$ cat src/rtl/hs_sync_rx_if.sv
// hs_sync_rx_if: bundled-data pipeline tail and valid/ready stream bundle.
// Ports: req_in/data_in/ack_in (4-phase side), dout/dout_valid/dout_ready/level (sync side).
interface hs_sync_rx_if #(
    parameter int DATA_W = 3,
    parameter int DEPTH  = 4
);
    localparam int LVL_W = $clog2(DEPTH) + 1;

    logic              req_in;
    logic [DATA_W-1:0] data_in;
    logic              ack_in;
    logic [DATA_W-1:0] dout;
    logic              dout_valid;
    logic              dout_ready;
    logic [LVL_W-1:0]  level;

    modport master (
        output req_in, data_in, dout_ready,
        input  ack_in, dout, dout_valid, level
    );

    modport slave (
        input  req_in, data_in, dout_ready,
        output ack_in, dout, dout_valid, level
    );
endinterface

$ cat src/rtl/hs_sync_rx.sv
// hs_sync_rx: clocked 4-phase receiver buffering tokens into a FIFO stream.
// Ports: clk, rst_n (async low), bus (slave: req_in/data_in/ack_in, dout/dout_valid/dout_ready/level).
module hs_sync_rx #(
    parameter int DATA_W      = 3,
    parameter int DEPTH       = 4,
    parameter int SYNC_STAGES = 2
) (
    input  logic        clk,
    input  logic        rst_n,
    hs_sync_rx_if.slave bus
);
    localparam int PTR_W = $clog2(DEPTH);
    localparam int LVL_W = PTR_W + 1;

    typedef enum logic {
        IDLE  = 1'b0,
        ACKED = 1'b1
    } state_e;

    state_e                 state_q, state_d;
    logic                   ack_q, ack_d;
    logic [SYNC_STAGES-1:0] sync_q, sync_d;
    logic [PTR_W-1:0]       wr_ptr_q, wr_ptr_d;
    logic [PTR_W-1:0]       rd_ptr_q, rd_ptr_d;
    logic [LVL_W-1:0]       level_q, level_d;
    logic [DATA_W-1:0]      mem_q [DEPTH];
    logic [DATA_W-1:0]      mem_d [DEPTH];

    logic req_s;
    logic full;
    logic push;
    logic pop;

    always_comb begin
        sync_d   = {sync_q[SYNC_STAGES-2:0], bus.req_in};
        req_s    = sync_q[SYNC_STAGES-1];
        // Full is judged on the pre-pop level: a pop and a push never
        // share an edge when the FIFO is full.
        full     = (level_q == LVL_W'(DEPTH));
        pop      = (level_q != '0) && bus.dout_ready;
        push     = 1'b0;
        state_d  = state_q;
        ack_d    = ack_q;
        mem_d    = mem_q;

        unique case (state_q)
            IDLE: begin
                if (req_s && !full) begin
                    push    = 1'b1;
                    ack_d   = 1'b1;
                    state_d = ACKED;
                end
            end
            ACKED: begin
                if (!req_s) begin
                    ack_d   = 1'b0;
                    state_d = IDLE;
                end
            end
            default: begin
                state_d = IDLE;
                ack_d   = 1'b0;
            end
        endcase

        // data_in is only sampled here, under the bundling guarantee.
        if (push) begin
            mem_d[wr_ptr_q] = bus.data_in;
        end

        wr_ptr_d = push ? wr_ptr_q + PTR_W'(1) : wr_ptr_q;
        rd_ptr_d = pop  ? rd_ptr_q + PTR_W'(1) : rd_ptr_q;

        level_d = level_q;
        if (push && !pop) begin
            level_d = level_q + LVL_W'(1);
        end else if (!push && pop) begin
            level_d = level_q - LVL_W'(1);
        end
    end

    always_ff @(posedge clk or negedge rst_n) begin
        if (!rst_n) begin
            state_q  <= IDLE;
            ack_q    <= 1'b0;
            sync_q   <= '0;
            wr_ptr_q <= '0;
            rd_ptr_q <= '0;
            level_q  <= '0;
            mem_q    <= '{default: '0};
        end else begin
            state_q  <= state_d;
            ack_q    <= ack_d;
            sync_q   <= sync_d;
            wr_ptr_q <= wr_ptr_d;
            rd_ptr_q <= rd_ptr_d;
            level_q  <= level_d;
            mem_q    <= mem_d;
        end
    end

    assign bus.ack_in     = ack_q;
    assign bus.dout       = mem_q[rd_ptr_q];
    assign bus.dout_valid = (level_q != '0);
    assign bus.level      = level_q;
endmodule
$ cat src/flat_wrapper.sv
// flat-port wrapper written by rule: the top's interface ports become plain ports
module hs_sync_rx_flat 
#(
    parameter int DATA_W      = 3,
    parameter int DEPTH       = 4,
    parameter int SYNC_STAGES = 2
)
  (clk, rst_n, bus_req_in, bus_data_in, bus_dout_ready, bus_ack_in, bus_dout, bus_dout_valid, bus_level);
  hs_sync_rx_if #(.DATA_W(DATA_W), .DEPTH(DEPTH)) bus_i ();
  input  logic clk;
  input  logic rst_n;
  input wire logic [$bits(bus_i.req_in)-1:0] bus_req_in;
  input wire logic [$bits(bus_i.data_in)-1:0] bus_data_in;
  input wire logic [$bits(bus_i.dout_ready)-1:0] bus_dout_ready;
  output wire logic [$bits(bus_i.ack_in)-1:0] bus_ack_in;
  output wire logic [$bits(bus_i.dout)-1:0] bus_dout;
  output wire logic [$bits(bus_i.dout_valid)-1:0] bus_dout_valid;
  output wire logic [$bits(bus_i.level)-1:0] bus_level;
  assign bus_i.req_in = bus_req_in;
  assign bus_i.data_in = bus_data_in;
  assign bus_i.dout_ready = bus_dout_ready;
  assign bus_ack_in = bus_i.ack_in;
  assign bus_dout = bus_i.dout;
  assign bus_dout_valid = bus_i.dout_valid;
  assign bus_level = bus_i.level;
  hs_sync_rx #(.DATA_W(DATA_W), .DEPTH(DEPTH), .SYNC_STAGES(SYNC_STAGES)) u_core (.clk(clk), .rst_n(rst_n), .bus(bus_i));
endmodule
$ cat config.mk
export PLATFORM = ihp-sg13g2
export DESIGN_NAME = hs_sync_rx_flat
export DESIGN_NICKNAME = d
export VERILOG_FILES = /design/src/rtl/hs_sync_rx_if.sv /design/src/rtl/hs_sync_rx.sv /design/src/flat_wrapper.sv
export SDC_FILE = /design/constraint.sdc
export NUM_CORES = 1
export LEC_CHECK = 0
export ABC_AREA = 1
export BUFFER_PORTS_ARGS = -buffer_cell sg13g2_buf_2
export CORE_UTILIZATION = 45
export CTS_BUF_LIST = sg13g2_buf_4 sg13g2_buf_8
export CTS_CLUSTER_SIZE = 8
export DETAILED_ROUTE_END_ITERATION = 10
export PLACE_DENSITY = 0.67
export SLEW_MARGIN = 0
export SYNTH_ARGS = -nofsm -noshare
export SYNTH_HDL_FRONTEND = slang
export SYNTH_SLANG_ARGS = --single-unit
$ cat constraint.sdc
create_clock -name clk -period 1.7 [get_ports clk]
set_input_delay 0.085 -clock clk [delete_from_list [all_inputs] [get_ports clk]]
set_output_delay 0.085 -clock clk [all_outputs]
set_load 0.02 [all_outputs]
* After elaboration in Yosys (flattened, before gate mapping) *
Cells that the tools add are included.

storage, ports and cells
  register bits after elaboration = 23
  output and inout port bits = 8
  input port bits = 7
  word-level logic and storage cells = 49

cells by class
  equal/unequal tests = 3
  add/sub/neg operators = 4
  multiplexer cells = 15
  order comparisons = 3
  bitwise logic cells = 3
  reductions and logical operators = 11

operators by type and width
  kind                                                                          count
  3-bit two-way mux                                                             5
  12-bit bitwise mux                                                            1
  3-bit binary-select mux with 2-bit select                                     1
  3-bit demux with 2-bit select                                                 1
  3-bit >= comparator, second input constant                                    2
  2-bit NOT with 3-bit output                                                   2
  1-bit logical AND                                                             5
  1-bit two-way mux                                                             5
  2-bit by 1-bit adder with 2-bit output, second input constant                 2
  1-bit one-hot mux with 2 select lines                                         2
  3-bit by 1-bit adder with 3-bit output, second input constant                 1
  3-bit equality test, second input constant                                    1
  1-bit logical NOT                                                             3
  3-bit by 1-bit less-than comparator with 1-bit output, second input constant  1
  3-bit nonzero test                                                            1
  3-bit by 1-bit subtractor with 3-bit output, second input constant            1
  2-bit by 1-bit != test with 1-bit output, second input constant               1
  2-bit != test, second input constant                                          1
  2-bit AND reduction                                                           1
  2-bit nonzero test                                                            1
  1-bit NOT                                                                     1

* Logic depth before layout (Yosys ltp) *
Gate-level depths: netlist of run 1.

  depth in word-level cells = 9
  gate-level depth with buffers = 7
  mapped depth without buffers = 7

* Worst setup path after synthesis of run 1 *
Ideal clock, no wire load.

  path kind = register to register
  start = reg u_core.level_q[0] (netlist: u_core.bus.level[0])
  end = reg u_core.level_q[1] (netlist: u_core.bus.level[1])
  path slack = 0.743 ns
  required time = 1.582 ns
  period minus slack after synthesis = 0.957 ns
  cell stages (with the launch flop) = 7
  library setup time = 0.118 ns
  arrival = 0.839 ns
  path through = dfrbpq_1 > nor2_2 > nand2_1 > nand2_2 > nand2_1 > mux2_1 > nand2_1

RTL lines
  item                                                     line                source
  start: declaration                                       hs_sync_rx.sv:25    logic [LVL_W-1:0] level_q, level_d;
  start signal: assignment                                 hs_sync_rx.sv:97    level_q <= level_d;
  3-bit nonzero test (*)                                   -
  named net bus_dout_valid                                 flat_wrapper.sv:17  output wire logic [$bits(bus_i.dout_valid)-1:0] bus_dout_valid;
  1-bit logical AND (*)                                    hs_sync_rx.sv:40    pop = (level_q != '0) && bus.dout_ready;
  1-bit logical NOT                                        hs_sync_rx.sv:75    if (push && !pop) begin
  1-bit logical AND                                        hs_sync_rx.sv:75
  3-bit two-way mux or 2-bit nonzero test (tied branches)  -

Mark *: on every way through the listed nets, which the timed path passes. The rest lies on a longest branch. The select of a mux whose other input is x is not followed.
A chain may end at the register's enable or synchronous reset.

* Worst setup path in the final report of run 1 *
  start = reg u_core.level_q[0] (netlist: u_core.bus.level[0])
  end = reg u_core.mem_q[1] (netlist bit)

between the ends
  word-level cells in the longest chain between the ends = 5

RTL lines
  item                    line              source
  3-bit equality test     hs_sync_rx.sv:39  full = (level_q == LVL_W'(DEPTH));
  1-bit logical NOT       hs_sync_rx.sv:48  if (req_s && !full) begin
  1-bit logical AND       hs_sync_rx.sv:48
  1-bit two-way mux       hs_sync_rx.sv:48
  1-bit two-way mux       hs_sync_rx.sv:46  unique case (state_q)
  end signal: assignment  hs_sync_rx.sv:98  mem_q <= mem_d;
  end: declaration        hs_sync_rx.sv:26  logic [DATA_W-1:0] mem_q [DEPTH];

Every way passes these cells.

==> results of run 1 <==
## logic make-up after synthesis
family	after synthesis
muxes	1
AOI/OAI and AO/OA	24
xor gates and xnor gates	6
buffers and inverters	13
and+or+nand+nor	43
DFF	23
## worst min path at each step
stage                                  end  slack (ps)  cells after the start
after global placement    u_core.sync_q[0]         180                      1
after floorplan           u_core.sync_q[0]         120                      0
after global routing       u_core.mem_q[1]         100                      1
after detailed placement  u_core.sync_q[0]         180                      1
after CTS                  u_core.mem_q[1]         110                      1
final                      u_core.mem_q[1]         110                      1
## area by class of cell
cell class	count	area share (%)
multi-input combinational	74	32.1
sequential	23	53.1
timing repair buffer	18	7.78
inverter	12	3.33
clock buffer	5	3.42
clock inverter	1	0.256
## per-layer routing
| layer | global-route usage [%] | up-vias | share of wire, % |
|---|---|---|---|
| Metal2 | 11.4 | 337 | 53 |
| Metal4 | 0 | 0 | 1.9 |
| Metal3 | 7.68 | 8 | 45 |
| Metal5 | 0 | - | 0 |
| Metal1 | - | 425 | - |
## cells in the final DEF, fill, tap and decap left out, types with 3 or more instances in the layout
master	Yosys	layout
a21oi_1	8	8
a22oi_1	3	3
buf_1	1	3
buf_2	0	14
buf_4	0	5
dfrbpq_1	23	23
inv_1	11	12
nand2_1	29	29
nand3_1	5	5
nor2_2	3	3
o21ai_1	13	13
xnor2_1	5	5
## registers in the layout, summed over array words and instances, names as in the netlist
name,cells
u_core.mem_q,12
u_core.bus.level,3
u_core.rd_ptr_q,2
u_core.sync_q,2
u_core.wr_ptr_q,2
u_core.bus.ack_in,1
u_core.state_q,1
## timing repair
item                      4_1_cts  5_1_grt
hold endpoints to repair        1        0
gates resized for setup         0        0
hold buffers                    1        0
## power by group
part | switching, mW | internal [mW]
clock | 0.113 | 0.110
combinational | 0.324 | 0.222
sequential | 0.118 | 1.06
## stage by stage
stage | util [%] | setup WS, ps | instance area, um2 | total power, mW
after floorplan | - | 743 | 1890 | 1.54
after global placement | 52.1 | 723 | 2030 | 1.72
after detailed placement | 52.1 | 693 | 2030 | 1.73
after CTS | 54.6 | 671 | 2120 | 1.96
after global routing | 54.6 | 566 | 2120 | 2.06
final | 54.6 | 664 | 2120 | 1.95
==> impl_results.md, run 1 <==
* Area grow syn2layout at 12.5%
* # setup viols final at 0
* CP top delay family: simple AND/OR/NAND/NOR gates
* Compound-Gate Fraction of Synth Area at 11.8%
* Worst Tran Pin Value at 220 ps
* Max-slew violation count at 0
* Die Ht at 99.8 um
* Multi-input logic area at 682 um2
* Synth cell count leaders: 29 x nand2_1, 23 x dfrbpq_1, 13 x o21ai_1
* Vias in the first global route at 806
* Combined flip-flop and latch cell area at 0.00113 mm2
* Clock Tree Buf Depth at 2
* HPWL reported at the end of detailed placement at 2.33 mm
* Slew headroom at 91.2%
* Die area at 0.00995 mm2
* Max Clk Rate at 965 MHz
* Crit Path Class: register to register
* Ant diodes at 0
* Metal4 wire len at 58 um
* Tapcells at 0
* Worst Hold Class: primary input to async pin
* WL Metal3 at 1.34 mm
* Final hold slack at 113 ps
* Routed wire per std cell at 22.5 um
* Net Count, Synth at 117
* Die X at 99.8 um
* DR DRC count at 0
* Tmin final at 1040 ps
* CP Capture Type: register
* Worst path cell trace: nor2_2 > nand2_1 > nand2_2 > nor2_2 > nand2_1 > o21ai_1
* RSZ-0062 raised after global routing: no
* Worst setup SP type: register
* Worst Setup EP: u_core.mem_q[1]
* Final period util at 60.9%
* PD cells at 917 mW/mm2
* Yosys synthesis warning count at 1
* GRT Util Overall at 4.65%
* Peak supply drop at 7840 uV
* Count leader, synth: nand2_1
* Simple-Gate Fraction of Synth Area at 18.8%
* Post-CTS Setup Repair Bufs at 0
* FF-to-FF Start: u_core.bus.level[0]
* R2R depth at 6
* Crit path max-delay cell type: dfrbpq_1
* Max H-tree Level at 2
* Antenna violations before repair at 0
* CTS Root Cell: buf_4
* Slowest stage delay, CP at 260 ps
* P_leak at 120 nW
* Dominant synthesized flop cell: dfrbpq_1
* CTS tree: built
* Drt initial violations at 41
* Worst skew pair latency at 190 ps
* R2R Path End: u_core.mem_q[1]
* WP data required at 1750 ps
* Mean Syn Cell Area at 17.2 um2
* Levels on crit path at 6
* Layout Cells excl Fill at 133
* Endpoint arrival time on the critical path at 1090 ps
* Netlist cell types at 17
* Reg2Reg Setup Slack at 660 ps
* Nets at 141
* Flops & latches, synth at 23
* DRT Pass-1 Iters at 4
* Seq/Total Area, Yosys at 59.7%
* Effective utilization at floorplan at 48.5%
* Max-cap violation count at 0
* FP Rows at 16
* Via-to-Cell Ratio at 5.79
* Post-synthesis mux area share at 0.962%
* Vias at 770
* Clk sinks at 23
* Pins over their fanout limit at 0
* Synthesized instance count at 110
* Share of layout cells above drive strength 1 at 20.3%
* Clk slew on worst S/H paths at 40 ps
* Synth area leaders: dfrbpq_1 60%, nand2_1 11%, o21ai_1 6.3%
* Post-synthesis xor/xnor area fraction at 4.62%
* Post-route ant nets at 0
* WP buf/inv at 0
* Largest net degree at the start of global routing at 9
* DRT Wirelength at 2.99 mm
* First-pass GRT wire length at 4.89 mm
* Port Buffer Count at 14
* Final GP Congestion at 0.484
* Mapped Area at 0.00189 mm2
* Worst setup startpoint: u_core.bus.level[0]
* Main combinational cell family by area after synthesis: simple AND/OR/NAND/NOR gates
* Core ar. at 0.00389 mm2
* Placed cell count at 126
* Length of routed wiring on Metal2 at 1.60 mm
* Hold Violations, Final at 0
* Num CTS Buffers at 5
* Layout Skew at 3.49 ps
* Largest fanout on the critical path at 6
* Setup_tns at 0 ps
* GR Overflow Total at 0
* Yosys top cell by area: dfrbpq_1
* Status: complete, no violations
* Area share of the largest cell type after synthesis at 59.7%
* IO Pins at 15
* Fillcell total at 227
No activity file was read; power rests on OpenSTA's default activity.
==> run 2, diff against run 1 <==
--- a/config.mk
+++ b/config.mk
@@ -11,7 +11,7 @@
 export CTS_BUF_LIST = sg13g2_buf_4 sg13g2_buf_8
 export CTS_CLUSTER_SIZE = 8
 export DETAILED_ROUTE_END_ITERATION = 10
-export PLACE_DENSITY = 0.67
+export PLACE_DENSITY = 0.69
 export SLEW_MARGIN = 0
 export SYNTH_ARGS = -nofsm -noshare
 export SYNTH_HDL_FRONTEND = slang
==> constraint.sdc (replaced) <==
create_clock -name clk -period 0.9 [get_ports clk]
set_input_delay 0.045 -clock clk [delete_from_list [all_inputs] [get_ports clk]]
set_output_delay 0.045 -clock clk [all_outputs]
set_load 0.02 [all_outputs]
==> run 2 against run 1 <==
  * Sequential power is 88% higher
  * Maximum frequency is 17% higher
  * Total power is 96% higher
  * Cell count is 9.8% higher
  * Via count is 8.3% higher
  * Largest cell class unchanged
  * Wire length is 1.0% higher
  * Critical endpoint is now u_core.mem_q[2]
  * Clock power is 88% higher
  * Combinational power is 110% higher
==> impl_results.md, run 2 (same netlist as run 1, synthesis figures left out) <==
* Status: complete, no violations
* Post-route ant nets at 0 (unchanged)
* Combined flip-flop and latch cell area at 0.00113 mm2 (+0.64%)
* Layout Skew at 4.58 ps (+1.10 ps)
* # setup viols final at 0 (unchanged)
* First-pass GRT wire length at 4.78 mm (-2.2%)
* Worst slack at placement at -0.886 ps (-694 ps)
* Most common cell after layout, fill and taps aside: nand2_1
* Nets at 154 (+9.2%)
* GRT Util Overall at 4.57% (-0.087 points)
* Largest reg by FF count: u_core.mem_q
* Pins over their fanout limit at 0 (unchanged)
* Routed wire per std cell at 20.7 um (-8.0%)
* CP Capture Type: register
* Max H-tree Level at 2 (unchanged)
* Clock Tree Buf Depth at 2 (unchanged)
* Max-cap violation count at 0 (unchanged)
* Peak supply drop at 5620 uV (-28%)
* DR DRC count at 0 (unchanged)
* Largest net degree at the start of global routing at 9 (unchanged)
* Share of layout cells above drive strength 1 at 32.2% (+12 points)
* Effective utilization at floorplan at 48.5% (unchanged)
* Drt initial violations at 57 (+39%)
* Area grow syn2layout at 20.1%
* RSZ-0062 raised after global routing: yes
* PD cells at 1680 mW/mm2 (+84%)
* Vias at 834 (+8.3%)
* Fillcell total at 210 (-7.5%)
* Metal4 wire len at 98 um (+69%)
* Largest fanout on the critical path at 6 (unchanged)
* DRT Wirelength at 3.02 mm (+1.0%)
* Ant diodes at 0 (unchanged)
* Die Ht at 99.8 um (unchanged)
* Antenna violations before repair at 0 (unchanged)
* Max-slew violation count at 0 (unchanged)
* Final hold slack at 96.2 ps (-16.7 ps)
* WP data required at 950 ps (-800 ps)
* Slew headroom at 95.4% (+4.2 points)
* GR Overflow Total at 0 (unchanged)
* HPWL reported at the end of detailed placement at 2.23 mm (-4.2%)
* Max reg flops at 12 (unchanged)
* Worst Tran Pin Value at 114 ps (-105 ps)
* FP Rows at 16 (unchanged)
* Final GP Congestion at 0.455 (-6.1%)
* IO Pins at 15 (unchanged)
* Endpoint arrival time on the critical path at 940 ps (-150 ps)
* DRT Pass-1 Iters at 4 (unchanged)
* Worst Hold Class: primary input to async pin
* Port Buffer Count at 14 (unchanged)
* WL Metal3 at 1.30 mm (-2.6%)
* Worst skew pair latency at 190 ps (about the same)
* Final period util at 98.3% (+37 points)
* Hold Violations, Final at 0 (unchanged)
* Core ar. at 0.00389 mm2 (unchanged)
* Multi-input logic area at 708 um2 (+3.7%)
* P_leak at 114 nW (-4.8%)
* Via-to-Cell Ratio at 5.71 (-1.3%)
* Die X at 99.8 um (unchanged)
* CTS tree: built
* Crit Path Class: register to register
* Length of routed wiring on Metal2 at 1.62 mm (+1.6%)
* Vias in the first global route at 820 (+1.7%)
* Tmin final at 884 ps (-152 ps)
* Clk sinks at 23 (unchanged)
* Setup slack after layout at 15.7 ps (-648 ps)
* CTS Root Cell: buf_4
* Worst setup SP type: register
* Most frequent cells in the layout: 22 x nand2_1, 21 x buf_2, 19 x dfrbpq_1
* Die area at 0.00995 mm2 (unchanged)
* Max Clk Rate at 1130 MHz (+17%)
* Tapcells at 0 (unchanged)
* Num CTS Buffers at 5 (unchanged)
* Clk slew on worst S/H paths at 40 ps (about the same)
run 2: cell count changes in the layout (fill, tap and decap cells not counted), moves of 4 or more:
cell,previous run,this run
dfrbpq_1,23,19
buf_1,3,9
nand2_1,29,22
dfrbpq_2,0,4
buf_2,14,21
nand2_2,2,9
run 2: layer usage:
| layer | share of wire, % | global-route usage [%] | up-vias |
|---|---|---|---|
| Metal1 | - | - | 451 |
| Metal2 | 54 | 11.0 | 356 |
| Metal3 | 43 | 7.68 | 27 |
| Metal4 | 3.2 | 0 | 0 |
| Metal5 | 0 | 0 | - |
run 2: worst max-delay path, stage by stage, from the launching register on:
cell and delay (ps):
dfrbpq_2 200, inv_4 30, nor2_2 50, buf_2 80
nand2_2 60, nor2_2 100, nand2_2 120, o21ai_1 120
run 2: report_power, final:
part           switching, mW  internal [mW]
Sequential             0.204           2.02
Clock                  0.212          0.208
Combinational          0.674          0.501
run 2: worst paths after layout:
kind | endpoint | from | cells past startpoint | slack [ps]
max | u_core.mem_q[2] | u_core.sync_q[1] | 7 | 20
min | u_core.mem_q[1] | rst_n | 1 | 100
max reg2reg | u_core.mem_q[2] | u_core.sync_q[1] | 7 | 20
min reg2reg | u_core.sync_q[1] | u_core.sync_q[0] | 0 | 200
max in group asynchronous | u_core.sync_q[0] | rst_n | 2 | 610
min in group clk | u_core.rd_ptr_q[0] | bus_dout_ready | 3 | 100
run 2: layout make-up:
| cell class | instances | area share (%) |
|---|---|---|
| multi-input combinational | 74 | 31.2 |
| inverter | 12 | 3.28 |
| clock buffer | 5 | 3.20 |
| clock inverter | 1 | 0.240 |
| timing repair buffer | 31 | 12.0 |
| sequential | 23 | 50.0 |
run 2: what timing repair did:
item                                   4_1_cts  5_1_grt
resized for setup                            2       11
endpoints found under the hold margin        1        0
hold buffers                                 1        0
gates cloned                                 0        0
pin swaps                                    0        7
setup buffers                                0        7
setup endpoints to repair                    5       18
run 2: per-stage QoR:
stage / cell area (um2) / total power, mW / std cells / TNS, ps / util [%]
after floorplan: 1890 / 2.91 / 110 / 0 / -
after global placement: 2090 / 3.30 / 132 / 0 / 53.6
after detailed placement: 2090 / 3.32 / 132 / -0.886 / 53.6
after CTS: 2190 / 3.76 / 139 / 0 / 56.2
after global routing: 2270 / 4.06 / 146 / -421 / 58.3
final: 2270 / 3.82 / 146 / 0 / 58.3
==> run 3, diff against run 2 <==
--- a/config.mk
+++ b/config.mk
@@ -7,6 +7,7 @@
 export LEC_CHECK = 0
 export ABC_AREA = 1
 export BUFFER_PORTS_ARGS = -buffer_cell sg13g2_buf_2
+export CORE_MARGIN = 20
 export CORE_UTILIZATION = 45
 export CTS_BUF_LIST = sg13g2_buf_4 sg13g2_buf_8
 export CTS_CLUSTER_SIZE = 8
==> run 3 against run 2 <==
  * Register-to-register slack barely moved
  * Maximum frequency up 1.4%
  * Combinational power about the same
  * Global-route usage is 0.45 points lower
  * Via count is 3.1% lower
==> impl_results.md, run 3 (same netlist as run 1, synthesis figures left out) <==
* Num CTS Buffers at 5 (unchanged)
* WL Metal3 at 1.35 mm (+3.6%)
* Fillcell total at 215 (+2.4%)
* WP buf/inv at 2 (unchanged)
* FF-to-FF Start: u_core.sync_q[1]
* Max Clk Rate at 1150 MHz (+1.4%)
* Die X at 105 um (+5.0%)
* Length of routed wiring on Metal2 at 1.59 mm (-2.0%)
* Effective utilization at floorplan at 48.5% (unchanged)
* Share of layout cells above drive strength 1 at 28.1% (-4.1 points)
* R2R depth at 6 (-1)
* Design Power at 3.80 mW (-0.42%)
* Hold Violations, Final at 0 (unchanged)
* Placed cell count at 132 (unchanged)
* Worst path cell trace: inv_4 > nor2_2 > nor2b_2 > nand3_1 > buf_2 > o21ai_1
* Vias at 808 (-3.1%)
* Slew headroom at 95.2% (-0.24 points)
* Slowest stage delay, CP at 200 ps (about the same)
* Largest reg by FF count: u_core.mem_q
* Levels on crit path at 6 (-1)
* Endpoint arrival time on the critical path at 920 ps (-20 ps)
* Tapcells at 0 (unchanged)
* DR DRC count at 0 (unchanged)
* Status: complete, no violations
* HPWL reported at the end of detailed placement at 2.32 mm (+3.7%)
* Worst slack at placement at 20.1 ps (+20.9 ps)
* CP Capture Type: register
* Drt initial violations at 26 (-54%)
* CTS tree: built
* P_leak at 115 nW (+0.74%)
* Final GP Congestion at 0.472 (+3.7%)
* WP data required at 950 ps (about the same)
* Port Buffer Count at 14 (unchanged)
* Reg2Reg Setup Slack at 30 ps (about the same)
* Crit path max-delay cell type: dfrbpq_2
* Core ar. at 0.00389 mm2 (unchanged)
* # setup viols final at 0 (unchanged)
* Ant diodes at 0 (unchanged)
* DRT Wirelength at 2.99 mm (-0.96%)
* Nets at 152 (-1.3%)
* Antenna violations before repair at 0 (unchanged)
* Worst Tran Pin Value at 120 ps (+6.06 ps)
* Peak supply drop at 16,200 uV (+190%)
* FP Rows at 16 (unchanged)
* IO Pins at 15 (unchanged)
* Metal4 wire len at 55 um (-44%)
* Vias in the first global route at 849 (+3.5%)
* PD cells at 1690 mW/mm2 (+0.55%)
* DRT Pass-1 Iters at 4 (unchanged)
* Setup_tns at 0 ps (unchanged)
* Core Util, Final at 57.7% (-0.56 points)
* Worst skew pair latency at 190 ps (about the same)
* Clk sinks at 23 (unchanged)
* Largest net degree at the start of global routing at 9 (unchanged)
* Routed wire per std cell at 20.5 um (-0.96%)
* Worst setup SP type: register
* RSZ-0062 raised after global routing: yes
* Largest fanout on the critical path at 6 (unchanged)
* Max-cap violation count at 0 (unchanged)
* Max-slew violation count at 0 (unchanged)
* Layout Skew at 7.13 ps (+2.55 ps)
* Crit Path Class: register to register
* Clock Tree Buf Depth at 2 (unchanged)
* Pins over their fanout limit at 0 (unchanged)
* Max reg flops at 12 (unchanged)
* Via-to-Cell Ratio at 5.53 (-3.1%)
* GRT Util Overall at 4.11% (-0.45 points)
* Most frequent cells in the layout: 26 x nand2_1, 18 x buf_2, 18 x dfrbpq_1
* Dpl cell area at 0.00208 mm2 (about the same)
* GR Overflow Total at 0 (unchanged)
* Area grow syn2layout at 18.9%
* Setup slack after layout at 28.0 ps (+12.2 ps)
* Post-route ant nets at 0 (unchanged)
* Layout Cells excl Fill at 146 (unchanged)
* Die area at 0.0110 mm2 (+10%)
* First-pass GRT wire length at 4.87 mm (+2.0%)
* CP top delay family: simple AND/OR/NAND/NOR gates
* Tmin final at 872 ps (-12.2 ps)
* R2R Path End: u_core.mem_q[4]
* Post-route design area at 0.00224 mm2 (-0.96%)
* Max H-tree Level at 2 (unchanged)
* Final hold slack at 73.1 ps (-23.1 ps)
* CTS Root Cell: buf_4
* Clk slew on worst S/H paths at 50 ps (about the same)
* Final period util at 96.9% (-1.4 points)
* Worst Hold Class: primary input to async pin
* Die Ht at 105 um (+5.0%)
* Most common cell after layout, fill and taps aside: nand2_1
==> run 3: worst reg2reg max path: stages (launching register included) <==
cell	delay, ps
dfrbpq_2	200
inv_4	30
nor2_2	60
nor2b_2	140
nand3_1	80
buf_2	120
o21ai_1	110
==> run 3: per-layer routing <==
layer	up-vias	GRT usage (%)	part of all wire (%)
Metal5	-	0	0
Metal4	0	0	1.8
Metal3	9	6.97	45
Metal2	350	9.85	53
Metal1	449	-	-
==> run 3: timing repair <==
action | in CTS | in global routing
setup buffers | 0 | 5
endpoints found under the hold margin | 1 | 0
endpoints found under the setup margin | 4 | 18
pin swaps | 0 | 5
hold buffers | 1 | 0
resized for setup | 1 | 7
==> run 3: how the worst max path moves through the flow <==
stage,slack [ps],from,endpoint
6_report,30,u_core.sync_q[1],u_core.mem_q[4]
5_1_grt,-60,u_core.sync_q[1],u_core.mem_q[4]
4_1_cts,-3,u_core.bus.level[1],u_core.mem_q[0]
3_5_place_dp,20,u_core.bus.level[1],u_core.mem_q[2]
3_3_place_gp,20,u_core.bus.level[1],u_core.mem_q[8]
2_1_floorplan,3,u_core.bus.level[1],u_core.mem_q[0]
==> run 3: layout make-up <==
type | count | area (um2) | area share (%)
sequential | 23 | 1140 | 50.6
multi-input combinational | 74 | 693 | 30.9
timing repair buffer | 29 | 252 | 11.2
inverter | 12 | 74.4 | 3.31
clock buffer | 5 | 72.6 | 3.23
clock inverter | 3 | 16.3 | 0.728
==> run 3: power by group <==
group	internal (mW)	switching [mW]	total, mW
clock	0.215	0.219	0.434
combinational	0.482	0.655	1.14
sequential	2.02	0.209	2.23
